File: src/rtl/fifo_uart_tx.sv
// FIFO drain stage: pops one word at a time from the byte FIFO and
// serialises each as an 8N1 UART frame on tx. All outputs are registered.
module fifo_uart_tx #(
    parameter int unsigned CLK_FREQ   = 27000000,
    parameter int unsigned BAUD       = 115200,
    parameter int unsigned DATA_WIDTH = 8
) (
    input  logic                  clock,
    input  logic                  reset,
    input  logic                  fifo_empty,
    input  logic [DATA_WIDTH-1:0] fifo_data,
    output logic                  fifo_read_en,
    output logic                  tx,
    output logic                  busy,
    output logic                  frame_done
);

    localparam int unsigned CLKS_PER_BIT = CLK_FREQ / BAUD;
    localparam int unsigned CNT_W = (CLKS_PER_BIT > 1) ? $clog2(CLKS_PER_BIT) : 1;
    localparam int unsigned IDX_W = (DATA_WIDTH > 1) ? $clog2(DATA_WIDTH) : 1;

    localparam logic [CNT_W-1:0] CNT_LAST = CNT_W'(CLKS_PER_BIT - 1);
    localparam logic [IDX_W-1:0] IDX_LAST = IDX_W'(DATA_WIDTH - 1);

    localparam logic [1:0] StIdle  = 2'd0;
    localparam logic [1:0] StStart = 2'd1;
    localparam logic [1:0] StData  = 2'd2;
    localparam logic [1:0] StStop  = 2'd3;

    if (CLKS_PER_BIT < 2) begin : g_bad_baud
        $error("CLK_FREQ / BAUD must be at least 2");
    end

    logic [1:0]            state_q, state_d;
    logic [CNT_W-1:0]      cnt_q, cnt_d;
    logic [IDX_W-1:0]      idx_q, idx_d;
    logic [DATA_WIDTH-1:0] shift_q, shift_d;
    logic                  tx_q, tx_d;
    logic                  rd_q, rd_d;
    logic                  busy_q, busy_d;
    logic                  done_q, done_d;
    logic                  cnt_wrap;

    assign cnt_wrap = (cnt_q == CNT_LAST);

    // Next-state logic: frame sequencing, baud counting and line value.
    always_comb begin
        state_d = state_q;
        cnt_d   = cnt_q;
        idx_d   = idx_q;
        shift_d = shift_q;
        tx_d    = tx_q;
        rd_d    = 1'b0;
        busy_d  = busy_q;
        done_d  = 1'b0;

        case (state_q)
            StIdle: begin
                tx_d = 1'b1;
                // Empty flag is only looked at here, so the FIFO's late
                // flag update after a pop is never seen mid-frame.
                if (!fifo_empty) begin
                    shift_d = fifo_data;
                    rd_d    = 1'b1;
                    tx_d    = 1'b0;
                    busy_d  = 1'b1;
                    cnt_d   = '0;
                    idx_d   = '0;
                    state_d = StStart;
                end
            end
            StStart: begin
                if (cnt_wrap) begin
                    cnt_d   = '0;
                    idx_d   = '0;
                    tx_d    = shift_q[0];
                    state_d = StData;
                end else begin
                    cnt_d = cnt_q + 1'b1;
                end
            end
            StData: begin
                if (cnt_wrap) begin
                    cnt_d = '0;
                    if (idx_q == IDX_LAST) begin
                        idx_d   = '0;
                        tx_d    = 1'b1;
                        state_d = StStop;
                    end else begin
                        idx_d = idx_q + 1'b1;
                        tx_d  = shift_q[idx_d];
                    end
                end else begin
                    cnt_d = cnt_q + 1'b1;
                end
            end
            StStop: begin
                if (cnt_wrap) begin
                    cnt_d   = '0;
                    tx_d    = 1'b1;
                    busy_d  = 1'b0;
                    done_d  = 1'b1;
                    state_d = StIdle;
                end else begin
                    cnt_d = cnt_q + 1'b1;
                end
            end
            default: begin
                cnt_d   = '0;
                idx_d   = '0;
                tx_d    = 1'b1;
                busy_d  = 1'b0;
                state_d = StIdle;
            end
        endcase
    end

    // State registers with synchronous reset; in-flight word is dropped.
    always_ff @(posedge clock) begin
        if (reset) begin
            state_q <= StIdle;
            cnt_q   <= '0;
            idx_q   <= '0;
            shift_q <= '0;
            tx_q    <= 1'b1;
            rd_q    <= 1'b0;
            busy_q  <= 1'b0;
            done_q  <= 1'b0;
        end else begin
            state_q <= state_d;
            cnt_q   <= cnt_d;
            idx_q   <= idx_d;
            shift_q <= shift_d;
            tx_q    <= tx_d;
            rd_q    <= rd_d;
            busy_q  <= busy_d;
            done_q  <= done_d;
        end
    end

    assign fifo_read_en = rd_q;
    assign tx           = tx_q;
    assign busy         = busy_q;
    assign frame_done   = done_q;

endmodule

File: config.mk
export PLATFORM = ihp-sg13g2
export DESIGN_NAME = fifo_uart_tx
export DESIGN_NICKNAME = d
export VERILOG_FILES = /design/src/rtl/fifo_uart_tx.sv
export SDC_FILE = /design/constraint.sdc
export NUM_CORES = 1
export LEC_CHECK = 0
export ABC_AREA = 1
export BUFFER_PORTS_ARGS = -buffer_cell sg13g2_buf_2
export CAP_MARGIN = 20
export CORE_MARGIN = 22
export CORE_UTILIZATION = 55
export DETAILED_ROUTE_END_ITERATION = 8
export GPL_ROUTABILITY_DRIVEN = 1
export PLACE_DENSITY_LB_ADDON = 0.1
export SLEW_MARGIN = 20
export SYNTH_ARGS = -nofsm -noshare
export SYNTH_HDL_FRONTEND = slang
export SYNTH_SLANG_ARGS = --single-unit
File: constraint.sdc
create_clock -name clock -period 1.2 [get_ports clock]
set_input_delay 0 -clock clock [delete_from_list [all_inputs] [get_ports clock]]
set_output_delay 0 -clock clock [all_outputs]
set_load 0.01 [all_outputs]
== Yosys cells after proc, flatten, opt, wreduce, memory -nomap -nowiden ==
Index checks and enable logic that the tools add are counted.
Widths: inputs -> output; s select.

* $lt $le $gt $ge: 1
* Equal/unequal tests: 10
* $add $sub $neg: 2
* Bitwise logic cells: 3
* Multiplexer cells: 27
* Reduce and logical (&&, ||, !) cells: 11

{| class="wikitable"
|+ Operators by type and width
! kind !! count
|-
| $mux 8 || 2
|-
| $pmux 8 s2 || 1
|-
| $mux 3 || 4
|-
| $mux 1 || 10
|-
| $mux 2 || 5
|-
| $ne 2x2->1 const B || 5
|-
| $pmux 3 s3 || 1
|-
| $add 8x1->8 const B || 1
|-
| $eq 8x8->1 const B || 1
|-
| $pmux 2 s4 || 1
|-
| $reduce_and 3->1 || 2
|-
| $reduce_and 5->1 || 1
|-
| $eq 2x2->1 const B || 2
|-
| $lt 3x4->1 const B || 1
|-
| $pmux 1 s4 || 1
|-
| $reduce_and 4->1 || 1
|-
| $reduce_or 2->1 || 2
|-
| $add 3x1->3 const B || 1
|-
| $bmux 1 s3 || 1
|-
| $eq 3x3->1 const B || 1
|-
| $not 1->1 || 3
|-
| $reduce_bool 3->1 || 1
|-
| $reduce_or 3->1 || 1
|-
| $eq 2x1->1 const B || 1
|-
| other kinds (4) || 4
|}

* Logic and storage cells: 62
* Bits of input ports: 11
* Bits in registers: 25

== Longest topological paths before layout ==
Gate-level depths: netlist (run 1).

* Depth after elaboration: 6
* Gate-level depth with buffers: 9

== Least setup slack after synthesis (run 1) ==
OpenSTA, ideal clock, no wires.

* Kind: reg-to-reg
* From: register cnt_q[3]
* To: register idx_q[2]
* Data arrival time: 699 ps
* Path buffers: 0
* Setup slack: 380 ps
* Required time: 1079 ps
* Period minus slack after synthesis: 820 ps
* Cell stages (with the launch flop): 8
* Setup time: 121 ps
* Path through: dfrbpq_1 -> inv_4 -> nor4_2 -> nand2_2 -> nand2_2 -> nand2_2 -> nor2b_2 -> nor3_2

* Cells in the longest elaborated chain, start to end: 3
* Elaborated cells between the ends (all ways): 4

{| class="wikitable"
|+ RTL lines
! what !! RTL line !! text
|-
| start: declaration || 35 || <nowiki>logic [CNT_W-1:0] cnt_q, cnt_d;</nowiki>
|-
| start signal: assignment || 131 || <nowiki>cnt_q <= cnt_d;</nowiki>
|-
| $eq 8x8->1 * || 44 || <nowiki>assign cnt_wrap = (cnt_q == CNT_LAST);</nowiki>
|-
| $ne 2x2->1 (no source line) || n/a ||
|-
| $reduce_and 4->1 (no source line) * || n/a ||
|-
| end signal: assignment || 132 || <nowiki>idx_q <= idx_d;</nowiki>
|-
| end: declaration || 36 || <nowiki>logic [IDX_W-1:0] idx_q, idx_d;</nowiki>
|}

Mark *: on every way between the ends. The rest lies on a longest branch, timed or not.
A chain may end at the register's enable or synchronous reset.

== Worst setup path after layout (run 1) ==
* From: register cnt_q[0]
* To: register idx_q[1]

The elaborated chain is that of the path after synthesis.

==> results.md, run 1 <==
* Status: finished, final reports clean
* Via density at ~5.0
* Synth cell types at 24
* Initial Utilization at 0.5699
* Crit Path Max Fanout at 8
* CORE AREA at roughly 4300 um2
* Max-slew violation count at 0
* Standard-cell rows at 17
* Syn Inst Count at 168
* CP arrival at between 1 and 1.5 ns
* Grt total ovfl at 0
* Commonest non-fill, non-tap cell in the layout: nand2_1
* TritonCTS buffer count at 5
* Final wirelength at between 3000 and 4000 um
* Initial antenna violation count at 0
* Tapcell count at 0
* Unrepaired setup endpoints after global routing: no
* Worst-skew pair later-pin latency at 0.21 ns
* Number of global-route vias before repair at 1223
* Register area share after synthesis at 0.5049
* Io pins at 15
* Final period util at 0.8458
* # Post-CTS Setup Buffers at 0
* Port bufs at 14
* FF/Latch Area at 1225 um2
* Max-fanout violation count at 0
* Worst Path Required at about 1.3 ns
* Die span in x at ~110 um
* Antenna diodes at 0
* # nets final at 236
* DP Wirelength at between 3000 and 4000 um
* Max Buffers Root-to-Sink at 2
* Final Hold Violating Endpoints at 0
* Routed Antenna Nets at 0
* Leading cell types in the layout, fill and taps excluded: 31 x nand2_1, 28 x inv_1, 25 x dfrbpq_1, 25 x tiehi, 21 x buf_2
* Root Driver: buf_2
* Clock transition at path regs at 0.08 ns
* Worst rel slew slack at 0.9243
* Metal4 GRT Util at 0
* Resize count post-CTS at 0
* PD cells at 750.1 nW/um2
* Synth warnings at 1
* Die ar. at 12190 um2
* Crit end category: register
* Overall Global Routing Usage at 0.04974
* H-Tree Depth at 2
* Static leakage at a little under 100 nW
* Cell area after synthesis at ~2400 um2
* Post-Route Setup TNS at 0 ns
* Worst-margin pin slew at 0.1898 ns
* WL per Instance at around 18 um
* Worst clock skew at around 0.0085 ns
* Fillers at 201
* GR Util Metal3 at 0.08171
* CTS tree: built
* Peak supply drop at 0.008871 V
* Syn Area/Cell at 14.44 um2
* Tmin final at roughly 1.0 ns
* Peak Freq at between 900 and 1000 MHz
* CP Launch Type: register
* DR vias at roughly 1100
* Worst min path class: in2reg
* Setup slack after layout at around 0.19 ns
* DR iter-0 viols at 46
* Max-cap violation count at 0
* Layout Area Growth over Synthesis at 21.99%
* Routability cong. at roughly 0.5
* Most Crowded Layer GR: Metal2
* Chip height at approximately 110 um
* Layout cell share with drive strength beyond 1 at 0.2168
* Metal2 Use GR at 0.1223
* DP Worst Slack at approximately 0.22 ns
* #FFs+latches synth at 25
* Cts hold-fix bufs at 9
* First-pass GRT wire length at ~7000 um
* Remaining DRCs at 0
* CTS sink cnt at 25
* Initial DRT Pass Iterations at 4
* Multi-input logic area at around 1000 um2
* Maximum number of pins on one net before global-route repair at 9
* Crit Path Category: reg2reg
* Setup violators final at 0
## critical path: stages (launching register included)
cell and delay (ns):
dfrbpq_1 0.25, nand2b_1 0.09, nor3_2 0.11, nand2_2 0.09, nand2_2 0.05, buf_2 0.13, nand3_1 0.09, a21oi_1 0.08
## where the power goes
group / total [mW] / switching, mW / internal, mW
clock network: 0.267 / 0.176 / 0.0913
registers: 1.41 / 0.0880 / 1.33
logic: 0.539 / 0.333 / 0.206
## routing by layer
metal,vias up,wire [um]
Metal5,-,0
Metal4,0,81
Metal3,16,1753
Metal2,476,2123
Metal1,639,-
## logic make-up after synthesis
kind of cell / count (synthesis) / synth area share
and+or+nand+nor: 83 / 0.3089
DFF: 25 / 0.5049
AOI/OAI and AO/OA: 27 / 0.1040
buffers and inverters: 32 / 0.07928
other: 1 / 0.002992
## registers in the layout, summed over array words and instances, names as in the netlist
signal	count
cnt_q	8
shift_q	8
idx_q	3
state_q	2
busy	1
fifo_read_en	1
frame_done	1
tx	1
## final cells by class
cell class                 instances  share of cell area
clock buffer                       5             0.01533
multi-input combinational        110              0.3384
timing repair buffer              27              0.1036
sequential                        25              0.4139
tie                               25             0.06131
inverter                          31             0.06192
clock inverter                     3            0.005518
## stage by stage
stage	util	power [mW]	hold slack, ns	cell area (um2)	cells
after floorplan	-	1.797	0.1103	2600	192
after global placement	0.6462	1.941	0.1701	2751	209
after detailed placement	0.6462	1.954	0.1732	2751	209
after CTS	0.6952	2.226	0.01648	2959	226
after global routing	0.6952	2.340	0.02417	2959	226
final	0.6952	2.220	0.02620	2959	226
## cells in the mapped netlist
cell	number	area (um2)
nor2_1	13	94.35
o21ai_1	12	108.9
nand2_1	31	225.0
nand2b_1	1	9.072
dfrbpq_1	25	1225
nor4_1	1	10.89
inv_2	5	36.29
nand2_2	9	97.98
nor2_2	5	54.43
nor2b_1	1	9.072
a22oi_1	1	10.85
a21oi_2	1	14.52
inv_4	1	10.89
or2_2	1	10.89
nand4_1	1	10.89
tiehi	1	7.258
inv_1	25	136.1
a21oi_1	13	117.9
nor3_2	4	65.32
nand3_1	9	81.65
buf_2	1	9.072
nor2b_2	1	12.70
nor3_1	5	45.36
nor4_2	1	21.77
## path summary, 6_finish.rpt
kind / from / endpoint / slack (ns) / cells past startpoint
hold / removal: fifo_empty / cnt_q[0]$_SDFFE_PP0P_ / 0.03 / 3
hold reg to reg: shift_q[6]$_SDFFE_PP0P_ / shift_q[6]$_SDFFE_PP0P_ / 0.30 / 2
setup reg to reg: cnt_q[0]$_SDFFE_PP0P_ / idx_q[1]$_SDFFE_PP0P_ / 0.19 / 7
setup / recovery: cnt_q[0]$_SDFFE_PP0P_ / idx_q[1]$_SDFFE_PP0P_ / 0.19 / 7
Power figures use the tool's default switching activity.
==> inputs of run 2 (changes only) <==
- ABC_AREA: 1 -> 0
- CORE_UTILIZATION: 55 -> 52
- clock period: 1.2 -> 0.9 ns (I/O delays scaled with it)
==> run 2 against run 1 <==
Clock-buffer cell count is the same; synthesized area is 3.4% lower; the run now ends with setup timing unresolved; final cell count rose by 1.8%; largest power group unchanged; critical path depth fell by 1; core utilization is 4.5 points higher; power shrank 5.2%; clock power up 34%; highest routed layer unchanged; sequential power up 9.9%; synthesized cell count is 15% lower.
==> results.md, run 2 <==
* TritonCTS buffer count at 5
* Final wirelength at around 4700 um
* CORE AREA at 4287 um2
* Switching portion of total power at 0.1680
* #FFs+latches synth at 25
* First-pass GRT wire length at ~7000 um
* DP Wirelength at 3049 um
* Post-Route Setup TNS at -0.7474 ns
* Final std cell area, no fill at ~3200 um2
* DR vias at between 1000 and 1500
* P_sw at roughly 0.35 mW
* Fin cells at 230
* Remaining DRCs at 0
* Final Power at 2.105 mW
* Io pins at 15
* CTS tree: built
* Syn Area/Cell at roughly 16 um2
* WL per Instance at just over 20 um
* Placed inst area at ~2800 um2
* CP Launch Type: register
* Leading cell types in the layout, fill and taps excluded: 31 x buf_1, 25 x tiehi, 24 x buf_2
* # nets final at 240
* Worst clock skew at between 0.0015 and 0.002 ns
* Max-slew violation count at 0
* Status: finished with violations
* Initial antenna violation count at 0
* Routability cong. at around 0.52
* Die span in x at between 100 and 150 um
* Max-cap violation count at 0
* Static leakage at between 80 and 90 nW
* Seq pwr share at 0.737
* Largest regs: cnt_q x8, shift_q x8, idx_q x3
* CP arrival at 1.15 ns
* Crit Path Category: reg2reg
* Worst-skew pair later-pin latency at 0.21 ns
* Initial Utilization at 0.5463
* Register area share after synthesis at 0.5230
* Commonest non-fill, non-tap cell in the layout: buf_1
* CTS sink cnt at 25
* Chip height at 111.1 um
* Synth cell types at 32
* Cell area after synthesis at around 2300 um2
* Die ar. at approximately 12000 um2
* Clock share of power at 0.170
* Simple-gate share of the synthesized area at 0.2301
* Final hold slack at 0.04155 ns
* Worst-margin pin slew at around 0.17 ns
* Most common cell in the netlist: dfrbpq_1
* Antenna diodes at 0
* Post-synth top area cell: dfrbpq_1
* DP Worst Slack at -0.07533 ns
* Violated checks: setup timing
* Clock transition at path regs at 0.07 ns
* Tmin final at 1.049 ns
* Mux cell area share after synthesis at 0.01549
* Worst min path class: in2reg
* Unrepaired setup endpoints after global routing: yes
* Main combinational cell family by area after synthesis: simple AND/OR/NAND/NOR gates
* Final period util at 1.166
* Setup violators final at 13
* DR iter-0 viols at 83
* Layout cell share with drive strength beyond 1 at 0.2435
* Worst rel slew slack at 0.9318
* DP Cell Count at 204
* Setup slack after layout at -0.1493 ns
* Synth area leaders: dfrbpq_1 52%, a22oi_1 5.6%, nor2_1 5.3%
* Final core utilization at 0.7402
* Ys flop type: dfrbpq_1
* Overall Global Routing Usage at 0.05146
* Maximum number of pins on one net before global-route repair at 9
* Worst Path Required at 1.00 ns
* Tapcell count at 0
* PD cells at between 600 and 700 nW/um2
* Crit end category: register
* Routed Antenna Nets at 0
* Peak supply drop at about 0.007 V
* Compound-Gate Fraction of Synth Area at 0.1292
* Cell internal pwr at 1.752 mW
* Crit Path Max Fanout at 3
* Top cells by count, synth: 25 x dfrbpq_1, 17 x nor2_1, 14 x inv_1, 12 x a22oi_1
* Syn Inst Count at between 100 and 150
* Initial DRT Pass Iterations at 4
* Max Buffers Root-to-Sink at 2
* Via density at 5.300
* Layout Area Growth over Synthesis at 35.48%
* Max-fanout violation count at 0
* Final Hold Violating Endpoints at 0
* XOR/XNOR Fraction of Synth Area at 0.03719
* Synth warnings at 1
* H-Tree Depth at 2
* Peak Freq at around 950 MHz
* Standard-cell rows at 17
* Number of global-route vias before repair at 1204
* Share of the synthesized area in the top cell type at 0.5230
* Root Driver: buf_2
* Gate power share at 0.092
* Port bufs at 14
* Grt total ovfl at 0
-- run 2: cell count changes after synthesis, sizes merged, moves of 3 or more --
cell	previous run	this run
and2	0	3
a21oi	14	11
a22oi	1	12
xor2	0	4
nor2b	2	5
buf	1	5
inv	31	14
o21ai	12	5
nand2	40	12
nand3	9	3
-- run 2: layout make-up --
cell class	instances	area [um2]
Multi-Input combinational cell	98	1052
Tie cell	25	181.4
Inverter	14	76.20
Fill cell	204	1114
Timing Repair Buffer	60	567.9
Clock inverter	3	16.33
Sequential cell	25	1234
Clock buffer	5	45.36
-- run 2: worst paths after layout --
kind	start	to	slack, ns	cells past startpoint
worst max-delay path	cnt_q[0]$_SDFFE_PP0P_	idx_q[0]$_SDFFE_PP0P_	-0.15	6
worst min-delay path	reset	tx$_SDFFE_PP1P_	0.04	3
worst max register to register	cnt_q[0]$_SDFFE_PP0P_	idx_q[0]$_SDFFE_PP0P_	-0.15	6
worst min register to register	shift_q[1]$_SDFFE_PP0P_	shift_q[1]$_SDFFE_PP0P_	0.33	2
-- run 2: cells by family after synthesis --
| logic type | after synthesis |
|---|---|
| DFF | 25 |
| xor gates and xnor gates | 6 |
| and+or+nand+nor | 60 |
| other | 1 |
| muxes | 2 |
| buffers and inverters | 19 |
| AOI/OAI and AO/OA | 30 |
-- run 2: routing by layer --
| layer | track usage | vias up | wire length [um] |
|---|---|---|---|
| Metal4 | 0 | 0 | 155 |
| Metal2 | 0.1353 | 540 | 2535 |
| Metal1 | - | 649 | - |
| Metal3 | 0.07782 | 30 | 1965 |
| Metal5 | 0 | - | 0 |
-- run 2: power by group through the flow --
stage	Clock (mW)	Combinational (mW)	Sequential [mW]
after CTS	0.369	0.181	1.55
after global placement	0	0.144	1.58
after floorplan	0	0.0887	1.58
final	0.359	0.194	1.55
after global routing	0.409	0.212	1.55
after detailed placement	0	0.148	1.58
-- run 2: critical path, cell delays in order (launching register included) --
cell and delay [ns]:
dfrbpq_2 0.20, nor2b_2 0.13, nand4_1 0.18, buf_1 0.12
o21ai_1 0.10, and4_1 0.17, nor3_2 0.04
-- run 2: repair_timing --
action	CTS	global route
resized for setup	8	19
hold buffers	9	0
gates cloned	0	0
setup endpoints to repair	18	24
pin swaps	10	19
endpoints found under the hold margin	11	0
setup buffers	3	6
==> inputs of run 3 (changes only) <==
- ABC_AREA: 0 -> 1
- MAX_ROUTING_LAYER: unset -> Metal4
==> run 3 against run 2 <==
The flow still finishes with violations (setup timing); critical path depth increased by 2; first-iteration DRC count down 12%; clock skew rose by 0.0091 ns; non-clock buffer count fell by 6; power is 51% higher; combinational power grew to 4.8 times the previous value; clock-buffer cell count unchanged; global-route usage increased by 1.7 points; sequential share of layout area fell by 0.97 points; register-to-register slack better by 0.08 ns; hold slack got worse by 0.0088 ns; die area grew 2.1%; critical endpoint is now cnt_q[6]$_SDFFE_PP0P_.
==> results.md, run 3 (synthesis results as in run 1) <==
* Layout cell share with drive strength beyond 1 at 0.2925
* FF-to-FF Start: cnt_q[1]$_SDFFE_PP0P_
* Die span in x at roughly 110 um
* CTS sink cnt at 25
* Switching portion of total power at 0.2712
* CP endpoint: cnt_q[6]$_SDFFE_PP0P_
* Max-slew violation count at 0
* TritonCTS buffer count at 5
* Worst R2R End: cnt_q[6]$_SDFFE_PP0P_
* DR vias at between 1000 and 1500
* H-Tree Depth at 2
* Setup slack after layout at -0.07017 ns
* Gate power share at 0.295
* Max-fanout violation count at 0
* Worst min path class: in2reg
* Number of global-route vias before repair at approximately 1300
* Worst-path cell chain: nand2_2 > nor2_2 > inv_2 > nor3_2 > nand2_1 > nor2_2 > nor2_1 > nor3_2
* Peak supply drop at between 0.008 and 0.009 V
* Cell internal pwr at roughly 2.3 mW
* Via density at 4.881
* CP arrival at about 1.1 ns
* Peak Freq at around 1000 MHz
* Critical path's slowest cell: dfrbpq_2
* Maximum number of pins on one net before global-route repair at 9
* Initial DRT Pass Iterations at 4
* Layout Area Growth over Synthesis at 35.15%
* CTS tree: built
* Leading cell types in the layout, fill and taps excluded: 29 x nand2_1, 27 x inv_1, 25 x tiehi, 25 x buf_1, 21 x buf_2
* Max Buffers Root-to-Sink at 2
* Routability cong. at about 0.60
* DR iter-0 viols at between 70 and 80
* Root Driver: buf_2
* Initial antenna violation count at 0
* DP Wirelength at 2975 um
* Commonest non-fill, non-tap cell in the layout: nand2_1
* Tmin final at ~0.97 ns
* Worst clock skew at approximately 0.011 ns
* Largest regs: cnt_q x8, shift_q x8, idx_q x3
* Cell depth of the worst flop-to-flop path at 8
* Clock transition at path regs at approximately 0.080 ns
* Final hold slack at around 0.033 ns
* Worst-margin pin slew at ~0.18 ns
* Chip height at roughly 110 um
* PD cells at 970.6 nW/um2
* P_sw at between 0.8 and 0.9 mW
* Standard-cell rows at 17
* CP Launch Type: register
* Final wirelength at 4193 um
* DP Worst Slack at -0.03270 ns
* Placed inst area at 2903 um2
* Status: finished with violations
* Max-cap violation count at 0
* Worst rel slew slack at 0.9301
* CORE AREA at between 4000 and 5000 um2
* Initial Utilization at 0.5539
* Worst Path Required at around 0.98 ns
* Flop2flop setup slack at -0.07 ns
* Io pins at 15
* Overall Global Routing Usage at 0.06859
* Tapcell count at 0
* # nets final at 263
* Seq pwr share at 0.594
* Max incr delay on CP at roughly 0.22 ns
* Crit Path Category: reg2reg
* Crit end category: register
* First-pass GRT wire length at around 7000 um
* Static leakage at a little under 90 nW
* Setup violators final at 8
* Final period util at 1.078
* Post-Route Setup TNS at -0.3068 ns
* Final Hold Violating Endpoints at 0
* Final std cell area, no fill at between 3000 and 4000 um2
* Clock share of power at 0.111
* Fillers at slightly below 200
* Worst-skew pair later-pin latency at between 0.2 and 0.25 ns
* Port bufs at 14
* CP startpoint: cnt_q[1]$_SDFFE_PP0P_
* Remaining DRCs at 0
* Die ar. at 12610 um2
* Unrepaired setup endpoints after global routing: yes
* Antenna diodes at 0
* Crit Path Max Fanout at 4
* Routed Antenna Nets at 0
* Violated checks: setup timing
* Grt total ovfl at 0
* WL per Instance at ~17 um
[run 3: cell types whose count changed in the layout (fill, tap and decap cells not counted), moves of 4 or more]
cell / previous run / this run
dfrbpq_1: 20 / 15
a22oi_1: 12 / 1
inv_1: 17 / 27
o21ai_1: 5 / 12
buf_1: 31 / 25
dfrbpq_2: 5 / 10
nor3_2: 3 / 7
a21oi_1: 6 / 10
nor3_1: 6 / 2
xor2_1: 4 / 0
nand2_1: 8 / 29
nand3_1: 3 / 9
inv_2: 0 / 6
nand2_2: 4 / 11
[run 3: how the worst min path moves through the flow]
stage	startpoint	endpoint	slack (ns)	depth (start not counted)
6_report	reset	cnt_q[2]$_SDFFE_PP0P_	0.03	4
5_1_grt	reset	cnt_q[2]$_SDFFE_PP0P_	0.04	4
4_1_cts	reset	cnt_q[2]$_SDFFE_PP0P_	0.02	4
3_5_place_dp	reset	frame_done$_SDFF_PP0_	0.18	2
3_3_place_gp	fifo_data[5]	shift_q[5]$_SDFFE_PP0P_	0.17	3
2_1_floorplan	fifo_data[1]	shift_q[1]$_SDFFE_PP0P_	0.11	2
[run 3: repair_timing]
action                     4_1_cts  5_1_grt
hold endpoints to repair        10        0
setup endpoints to repair        6       22
hold buffers                    10        0
resized for setup                7       16
setup buffers                    8        2
pin swaps                        4        6
[run 3: stage by stage]
stage / power [mW] / instances / util
final: 3.182 / 253 / 0.7486
after global placement: 2.715 / 226 / 0.6628
after global routing: 3.337 / 253 / 0.7486
after floorplan: 2.396 / 192 / -
after CTS: 3.129 / 252 / 0.7336
after detailed placement: 2.737 / 226 / 0.6628
[run 3: worst max-delay path: cells and delay by family (launching register included)]
family / cells / cell delay (ns)
buffers and inverters: 1 / 0.06
flip-flops: 1 / 0.22
AND/OR/NAND/NOR: 7 / 0.55
[run 3: power groups by stage]
stage | Sequential [mW] | Combinational, mW | Clock [mW]
final | 1.89 | 0.939 | 0.353
after global routing | 1.91 | 1.03 | 0.399
after CTS | 1.88 | 0.885 | 0.365
after detailed placement | 1.91 | 0.830 | 0
after global placement | 1.90 | 0.816 | 0
after floorplan | 1.90 | 0.500 | 0
[run 3: layout make-up]
class,count,area [um2],area share
flip-flops and latches,25,1243,0.3791
multi-input cells,110,1065,0.3248
repair buffers,54,542.5,0.1655
inverters,31,185.1,0.05645
tie cells,25,181.4,0.05534
clock buffers,5,45.36,0.01384
clock inverters,3,16.33,0.004981
[run 3: per-layer routing]
layer / global-route usage / wire length, um
Metal2: 0.1233 / 2302
Metal3: 0.07899 / 1845
Metal4: 0 / 45
Metal5: - / 0
